### src/rtl/pipe_wb_regfile_if.sv
// rtl/pipe_wb_regfile_if.sv - MEM/WB write-back, ID read-port and commit-record bundle
interface pipe_wb_regfile_if #(
  parameter int NREG = 32,
  parameter int DW   = 32
);
  localparam int AW = $clog2(NREG);

  logic          wwreg;
  logic          wm2reg;
  logic [AW-1:0] wrn;
  logic [DW-1:0] wmo;
  logic [DW-1:0] walu;
  logic [AW-1:0] rna;
  logic [AW-1:0] rnb;
  logic [DW-1:0] qa;
  logic [DW-1:0] qb;
  logic [DW-1:0] wdi;
  logic          cv;
  logic [AW-1:0] crn;
  logic [DW-1:0] cdata;

  modport master (
    output wwreg, wm2reg, wrn, wmo, walu, rna, rnb,
    input  qa, qb, wdi, cv, crn, cdata
  );

  modport slave (
    input  wwreg, wm2reg, wrn, wmo, walu, rna, rnb,
    output qa, qb, wdi, cv, crn, cdata
  );
endinterface

### src/rtl/pipe_wb_regfile.sv
// rtl/pipe_wb_regfile.sv - write-back mux, 32x32 register file with write-through reads, commit record
// Optional WB_STATS_EN adds the wcount committed-write counter.
module pipe_wb_regfile #(
  parameter int NREG = 32,
  parameter int DW   = 32
) (
  input  logic              clock,
  input  logic              reset,
  pipe_wb_regfile_if.slave  wb
`ifdef WB_STATS_EN
  ,
  output logic [31:0]       wcount
`endif
);
  localparam int AW = $clog2(NREG);

  logic [DW-1:0] regs [NREG];
  logic          we;
  logic [DW-1:0] wdi;
  logic [DW-1:0] qa;
  logic [DW-1:0] qb;
  logic          cv;
  logic [AW-1:0] crn;
  logic [DW-1:0] cdata;

  always_comb begin
    wdi = wb.wm2reg ? wb.wmo : wb.walu;
  end

  // Gating with reset also disables the bypass while reset is held.
  assign we = wb.wwreg & (wb.wrn != '0) & ~reset;

  always_comb begin
    qa = '0;
    if (wb.rna != '0) begin
      if (we && (wb.wrn == wb.rna)) begin
        qa = wdi;
      end else begin
        qa = regs[wb.rna];
      end
    end
  end

  always_comb begin
    qb = '0;
    if (wb.rnb != '0) begin
      if (we && (wb.wrn == wb.rnb)) begin
        qb = wdi;
      end else begin
        qb = regs[wb.rnb];
      end
    end
  end

  // regs[0] is cleared by reset and never written since we excludes wrn=0.
  always_ff @(posedge clock) begin
    if (reset) begin
      for (int i = 0; i < NREG; i++) begin
        regs[i] <= '0;
      end
    end else if (we) begin
      regs[wb.wrn] <= wdi;
    end
  end

  always_ff @(posedge clock) begin
    if (reset) begin
      cv    <= 1'b0;
      crn   <= '0;
      cdata <= '0;
    end else begin
      cv    <= we;
      crn   <= we ? wb.wrn : '0;
      cdata <= we ? wdi : '0;
    end
  end

`ifdef WB_STATS_EN
  always_ff @(posedge clock) begin
    if (reset) begin
      wcount <= '0;
    end else if (we) begin
      wcount <= wcount + 32'd1;
    end
  end
`endif

  assign wb.wdi   = wdi;
  assign wb.qa    = qa;
  assign wb.qb    = qb;
  assign wb.cv    = cv;
  assign wb.crn   = crn;
  assign wb.cdata = cdata;
endmodule

### src/flat_wrapper.sv
// flat-port wrapper written by rule: the top's interface ports become plain ports
module pipe_wb_regfile_flat 
#(
  parameter int NREG = 32,
  parameter int DW   = 32
)
  (clock, reset, wb_wwreg, wb_wm2reg, wb_wrn, wb_wmo, wb_walu, wb_rna, wb_rnb, wb_qa, wb_qb, wb_wdi, wb_cv, wb_crn, wb_cdata);
  pipe_wb_regfile_if #(.NREG(NREG), .DW(DW)) wb_i ();
  input  logic clock;
  input  logic reset;
  input wire logic [$bits(wb_i.wwreg)-1:0] wb_wwreg;
  input wire logic [$bits(wb_i.wm2reg)-1:0] wb_wm2reg;
  input wire logic [$bits(wb_i.wrn)-1:0] wb_wrn;
  input wire logic [$bits(wb_i.wmo)-1:0] wb_wmo;
  input wire logic [$bits(wb_i.walu)-1:0] wb_walu;
  input wire logic [$bits(wb_i.rna)-1:0] wb_rna;
  input wire logic [$bits(wb_i.rnb)-1:0] wb_rnb;
  output wire logic [$bits(wb_i.qa)-1:0] wb_qa;
  output wire logic [$bits(wb_i.qb)-1:0] wb_qb;
  output wire logic [$bits(wb_i.wdi)-1:0] wb_wdi;
  output wire logic [$bits(wb_i.cv)-1:0] wb_cv;
  output wire logic [$bits(wb_i.crn)-1:0] wb_crn;
  output wire logic [$bits(wb_i.cdata)-1:0] wb_cdata;
  assign wb_i.wwreg = wb_wwreg;
  assign wb_i.wm2reg = wb_wm2reg;
  assign wb_i.wrn = wb_wrn;
  assign wb_i.wmo = wb_wmo;
  assign wb_i.walu = wb_walu;
  assign wb_i.rna = wb_rna;
  assign wb_i.rnb = wb_rnb;
  assign wb_qa = wb_i.qa;
  assign wb_qb = wb_i.qb;
  assign wb_wdi = wb_i.wdi;
  assign wb_cv = wb_i.cv;
  assign wb_crn = wb_i.crn;
  assign wb_cdata = wb_i.cdata;
  pipe_wb_regfile #(.NREG(NREG), .DW(DW)) u_core (.clock(clock), .reset(reset), .wb(wb_i));
endmodule
### config.mk
export PLATFORM = ihp-sg13g2
export DESIGN_NAME = pipe_wb_regfile_flat
export DESIGN_NICKNAME = d
export VERILOG_FILES = /design/src/rtl/pipe_wb_regfile_if.sv /design/src/rtl/pipe_wb_regfile.sv /design/src/flat_wrapper.sv
export SDC_FILE = /design/constraint.sdc
export NUM_CORES = 2
export LEC_CHECK = 0
export BUFFER_PORTS_ARGS = -buffer_cell sg13g2_buf_2
export CAP_MARGIN = 5
export CORE_ASPECT_RATIO = 1.25
export CORE_MARGIN = 20
export CORE_UTILIZATION = 50
export DETAILED_ROUTE_END_ITERATION = 7
export PLACE_DENSITY = 0.71
export SYNTH_ARGS = -nofsm -noshare
export SYNTH_HDL_FRONTEND = slang
export SYNTH_SLANG_ARGS = --single-unit
export TNS_END_PERCENT = 1
### constraint.sdc
create_clock -name clock -period 1.6 [get_ports clock]
set_input_delay 0.32 -clock clock [delete_from_list [all_inputs] [get_ports clock]]
set_output_delay 0.32 -clock clock [all_outputs]
set_load 0.03 [all_outputs]
Word level (Yosys, flattened, before mapping). Memories as Yosys holds them, arrays and structs flattened. Cells that the tools add are included.

Memory bits (writable): 1024. Register bits: 38. Output and inout port bits: 134. Memories kept: 1. Logic and storage cells: 30. Input port bits: 83.

Multiplexer cells: 13. Equal/unequal tests: 2. Bitwise gates (word level): 4. Reductions and logical operators: 7.

Memories: u_core.regs (words 32, width 32, read ports 2, clocked after Yosys merged registers in 0, write ports 32, RTL line pipe_wb_regfile.sv:17) `logic [DW-1:0] regs [NREG];`.

Operator list (number): 2-to-1 mux 32 bit (6); OR reduction 32 bit (1); nonzero test 5 bit (3); equality test 5 bit (2); 2-to-1 mux 1 bit (6); 2-to-1 mux 5 bit (1); bitwise AND 1 bit (2); logical AND 1 bit (2); NOT 1 bit (2); OR reduction 2 bit (1).

Longest topological paths before layout.
Word-level depth: 8. Mapped depth: 12. Gate-level depth less buffers: 7.

Least setup slack after synthesis. OpenSTA, ideal clock, no wires.

Path type: input to output. Start point: input wb_wrn[2]. End point: output wb_qa[11]. Required time: 1.280 ns. Arrival time: 1.463 ns. Path buffers: 4. Cell stages on the path: 10. Path slack: -0.183 ns. Path through: buf_8 > xnor2_1 > nand3_1 > or4_1 > buf_4 > nand2_2 > buf_8 > buf_8 > a21oi_1 > a221oi_1.

Longest elaborated chain between the ends: 6. Elaborated cells between the ends (all ways): 7. Those cells by class: 1 x eq/ne; 2 x mux; 2 x bitwise; 2 x reduce/logical.

RTL lines: start: declaration (RTL line flat_wrapper.sv:13) `input wire logic [$bits(wb_i.wrn)-1:0] wb_wrn;`; nonzero test 5 bit (RTL line pipe_wb_regfile.sv:31) `assign we = wb.wwreg & (wb.wrn != '0) & ~reset;`; bitwise AND 1 bit (2 in series) (RTL line pipe_wb_regfile.sv:31); logical AND 1 bit (*) (RTL line pipe_wb_regfile.sv:36) `if (we && (wb.wrn == wb.rna)) begin`; 2-to-1 mux 32 bit (*) (RTL line pipe_wb_regfile.sv:36); 2-to-1 mux 32 bit (*) (RTL line pipe_wb_regfile.sv:35) `if (wb.rna != '0) begin`; end: declaration (RTL line flat_wrapper.sv:18) `output wire logic [$bits(wb_i.qa)-1:0] wb_qa;`.

Mark *: on every way between the ends. The rest lies on a longest branch, timed or not.

Final worst setup path.
Start point: input wb_rna[2]. End point: output wb_qa[4].

Longest elaborated chain between the ends: 4. Elaborated cells between the ends (all ways): 6. Those cells by class: 1 x eq/ne; 2 x mux; 2 x reduce/logical; 1 x memory.

RTL lines: start: declaration (RTL line flat_wrapper.sv:16) `input wire logic [$bits(wb_i.rna)-1:0] wb_rna;`; parallel branches: the longest is 3 deep, another holds memory (32 x 32 bit); 2-to-1 mux 32 bit (*) (RTL line pipe_wb_regfile.sv:35).

Every way passes the cells marked *.

==> results.ini <==
[run_status]
status = finished with violations
violations = max-fanout violations, negative setup slack

[clock_tree]
clk_pin_slew_ns = 0.03
insertion_delay_ns = 0.42
clock-root-buffer = buf_16
clockBufferDepth = 4
cts-buffers-inserted = 178
h-tree-depth = 5
cts_sinks = 1030
cts_tree = built
ctsHoldBuffers = 0

[hold_path]
hp-class = input port to flop
hold_path_depth = 3
hp-start = wb_wrn[4]
min_to = u_core.wb.crn[4]$_SDFF_PP0_

[yosys]
synth.top_cell.area_share = 0.464
yosysSeqAreaShare = 0.464
ys_seq_elements = 1030
synth_compound_area_frac = 0.124
syn-cell-area_sq_mm = 0.109
synth_comb_area_leader = multiplexers
ys_top_cells_by_count = 1094 x o21ai_1, 1030 x dfrbpq_1, 993 x nand3b_1, 379 x mux4_1, 273 x mux2_1
synth_simple_gate_area_frac = 0.152
synth_mux_area_frac = 0.178
syn_avg_cell_area_sq_um = 20.6
synth_ff_type = dfrbpq_1
yosysWarningCount = 1
synthTopCellsByArea = dfrbpq_1 46%, mux4_1 13%, nand3b_1 12%, o21ai_1 9.1%, mux2_1 4.6%
yosysMostFrequentCell = o21ai_1
synthXorXnorAreaFrac = 0.00120
yosysTopAreaCell = dfrbpq_1
syn_inst = 5286
synthDistinctLibCells = 40

[layout]
antenna_cells = 0
regArea_sq_mm = 0.0505
fin_nets = 7728
fin_area_sq_mm = 0.138
finish.utilization = 0.640
n_fill_cell = 10000
drive_above_1_share = 0.174
multi_input_area_sq_mm = 0.0497
syn_to_final_growth_pct = 27.0

[critical_path]
crit_fanout = 8
cp.arrival_ns = 2.09
reg2reg_slack_ns = 0.96
cp-start-kind = input port
cp.required_ns = 1.28
r2r_end = u_core.regs[25][24]$_SDFFCE_PN0P_
r2r-start = u_core.regs[25][24]$_SDFFCE_PN0P_
end_kind = output pin
reg2reg_depth = 4
path_class = input port to output pin

[timing]
hold_viol_final = 0
whs_ns = 0.275
slew_headroom = 0.750
min_period_over_period = 1.51
period_minus_slack_ns = 2.41
drv_fanout = 1
clock_skew_ns = 0
rsz0062_at_grt = yes
setup_ws_ns = -0.815
worst_pin_slew_ns = 0.628
drv_slew = 0
setup_viol = 72
fmax_mhz = 414

[floorplanning]
die_h_microns = 561
rows = 137
num_tap_cells = 0
initial_utilization = 0.504
die_x_microns = 457
io-pin-count = 217
die-area_sq_mm = 0.257
coreArea_sq_mm = 0.216

[route]
routed_wl_microns = 309000
avgRoutedWirePerCell_microns = 40.5
vias = 53600
viasPerCell = 7.01
drc = 0
firstDrtPassIters = 7
ant_nets = 0
first_iter_violations = 4602

[placed_design]
portBuffers = 216
placed_cell_area_sq_mm = 0.128
gp_congestion = 0.588
dpl.hpwl_microns = 243000

[pwr]
seqPwrFrac = 0.535
internal_power_mw = 54.4
swShare = 0.174
ir_drop_v = 0.0145
power.total_mw = 65.9
switchingPower_mw = 11.5
combPwrFrac = 0.091
leakage_nw = 5950
powerDensity_mw_per_mm2 = 477
clkPwrFrac = 0.374

[grt]
grt_overflow_total = 0
grt_antenna_before_repair = 3
grt_pass1_wl_microns = 435000
grt_start_max_net_pins = 17
grt_usage = 0.151
grt_pass1_vias = 51200

[run]
maxCapViolations = 0

## stage by stage
stage | setup slack [ns] | setup TNS [ns] | instances
2_1_floorplan | -0.165 | -8.39 | 6315
3_3_place_gp | -1.13 | -286.04 | 7443
3_5_place_dp | -1.17 | -294.17 | 7445
4_1_cts | -0.833 | -34.70 | 7645
5_1_grt | -0.938 | -39.72 | 7645
6_report | -0.815 | -34.20 | 7645
## flip-flops by register name (all words and copies together) (netlist names)
name and flops:
u_core.wb.cdata 32, u_core.wb.cv 1, u_core.regs 992, u_core.wb.crn 5
## worst max-delay path, stage by stage
cell      delay, ns
buf_8          0.07
buf_16         0.09
buf_16         0.08
nor3_2         0.11
buf_8          0.11
buf_8          0.07
buf_16         0.07
buf_16         0.07
a22oi_1        0.07
o21ai_1        0.05
a221oi_1       0.10
a221oi_1       0.53
buf_4          0.25
buf_8          0.09
## cells by family (layout without fill, tap and decap cells)
logic type	count (synthesis)	count (layout)
flip-flops	1030	1030
other	1	1030
AND/OR/NAND/NOR	1432	1432
buffers and inverters	751	2081
AO/OA/AOI/OAI	1411	1411
multiplexers	652	652
XOR/XNOR	9	9
## worst max path at each step
stage	from	end	slack (ns)	cells past startpoint
2_1_floorplan	reset	wb_qb[0]	-0.16	11
3_3_place_gp	wb_rna[1]	wb_qa[24]	-1.13	12
3_5_place_dp	wb_rna[1]	wb_qa[24]	-1.17	12
4_1_cts	u_core.regs[31][24]$_SDFFCE_PN0P_	wb_qa[24]	-0.83	7
5_1_grt	u_core.regs[24][24]$_SDFFCE_PN0P_	wb_qa[24]	-0.94	7
6_report	wb_rna[2]	wb_qa[4]	-0.81	14
## what timing repair did
item | CTS | global route
setup buffers | 20 | 0
endpoints found under the setup margin | 98 | 85
resized for setup | 231 | 64
pin swaps | 73 | 20
## placed cells by master (no fill, tap or decap), types with 13 or more instances in the layout
| cell | n |
|---|---|
| a21oi_1 | 117 |
| a21oi_2 | 13 |
| a221oi_1 | 95 |
| a22oi_1 | 90 |
| and2_1 | 44 |
| buf_1 | 818 |
| buf_16 | 221 |
| buf_2 | 473 |
| buf_4 | 276 |
| buf_8 | 250 |
| dfrbpq_1 | 989 |
| dfrbpq_2 | 41 |
| inv_1 | 31 |
| mux2_1 | 264 |
| mux4_1 | 379 |
| nand2_1 | 71 |
| nand2b_1 | 25 |
| nand3_1 | 46 |
| nand3b_1 | 993 |
| nand4_1 | 25 |
| nor2_1 | 103 |
| nor2b_1 | 66 |
| o21ai_1 | 1094 |
| tiehi | 1030 |
## area by class of cell
type / instances / share of cell area
Sequential cell: 1030 / 0.366
Tie cell: 1030 / 0.0541
Timing Repair Buffer: 1859 / 0.160
Clock inverter: 1 / 0.0000526
Multi-Input combinational cell: 3504 / 0.360
Inverter: 42 / 0.00183
Clock buffer: 179 / 0.0588
## layer usage
metal / wire, microns / part of all wire / track usage / vias to the layer above
Metal5: 1380 / 0.0044 / 0.000618 / -
Metal4: 30500 / 0.098 / 0.0226 / 113
Metal3: 130000 / 0.42 / 0.227 / 3057
Metal2: 148000 / 0.48 / 0.369 / 25700
Metal1: - / - / - / 24800
## power by group through the flow
stage / Sequential, mW / Combinational [mW] / Clock [mW]
after floorplan: 35.5 / 3.52 / 0
after global placement: 35.5 / 5.55 / 0
after detailed placement: 35.5 / 5.58 / 0
after CTS: 35.2 / 5.80 / 24.5
after global routing: 35.3 / 6.24 / 25.5
final: 35.3 / 5.99 / 24.6
(Power assumes the default switching activity.)
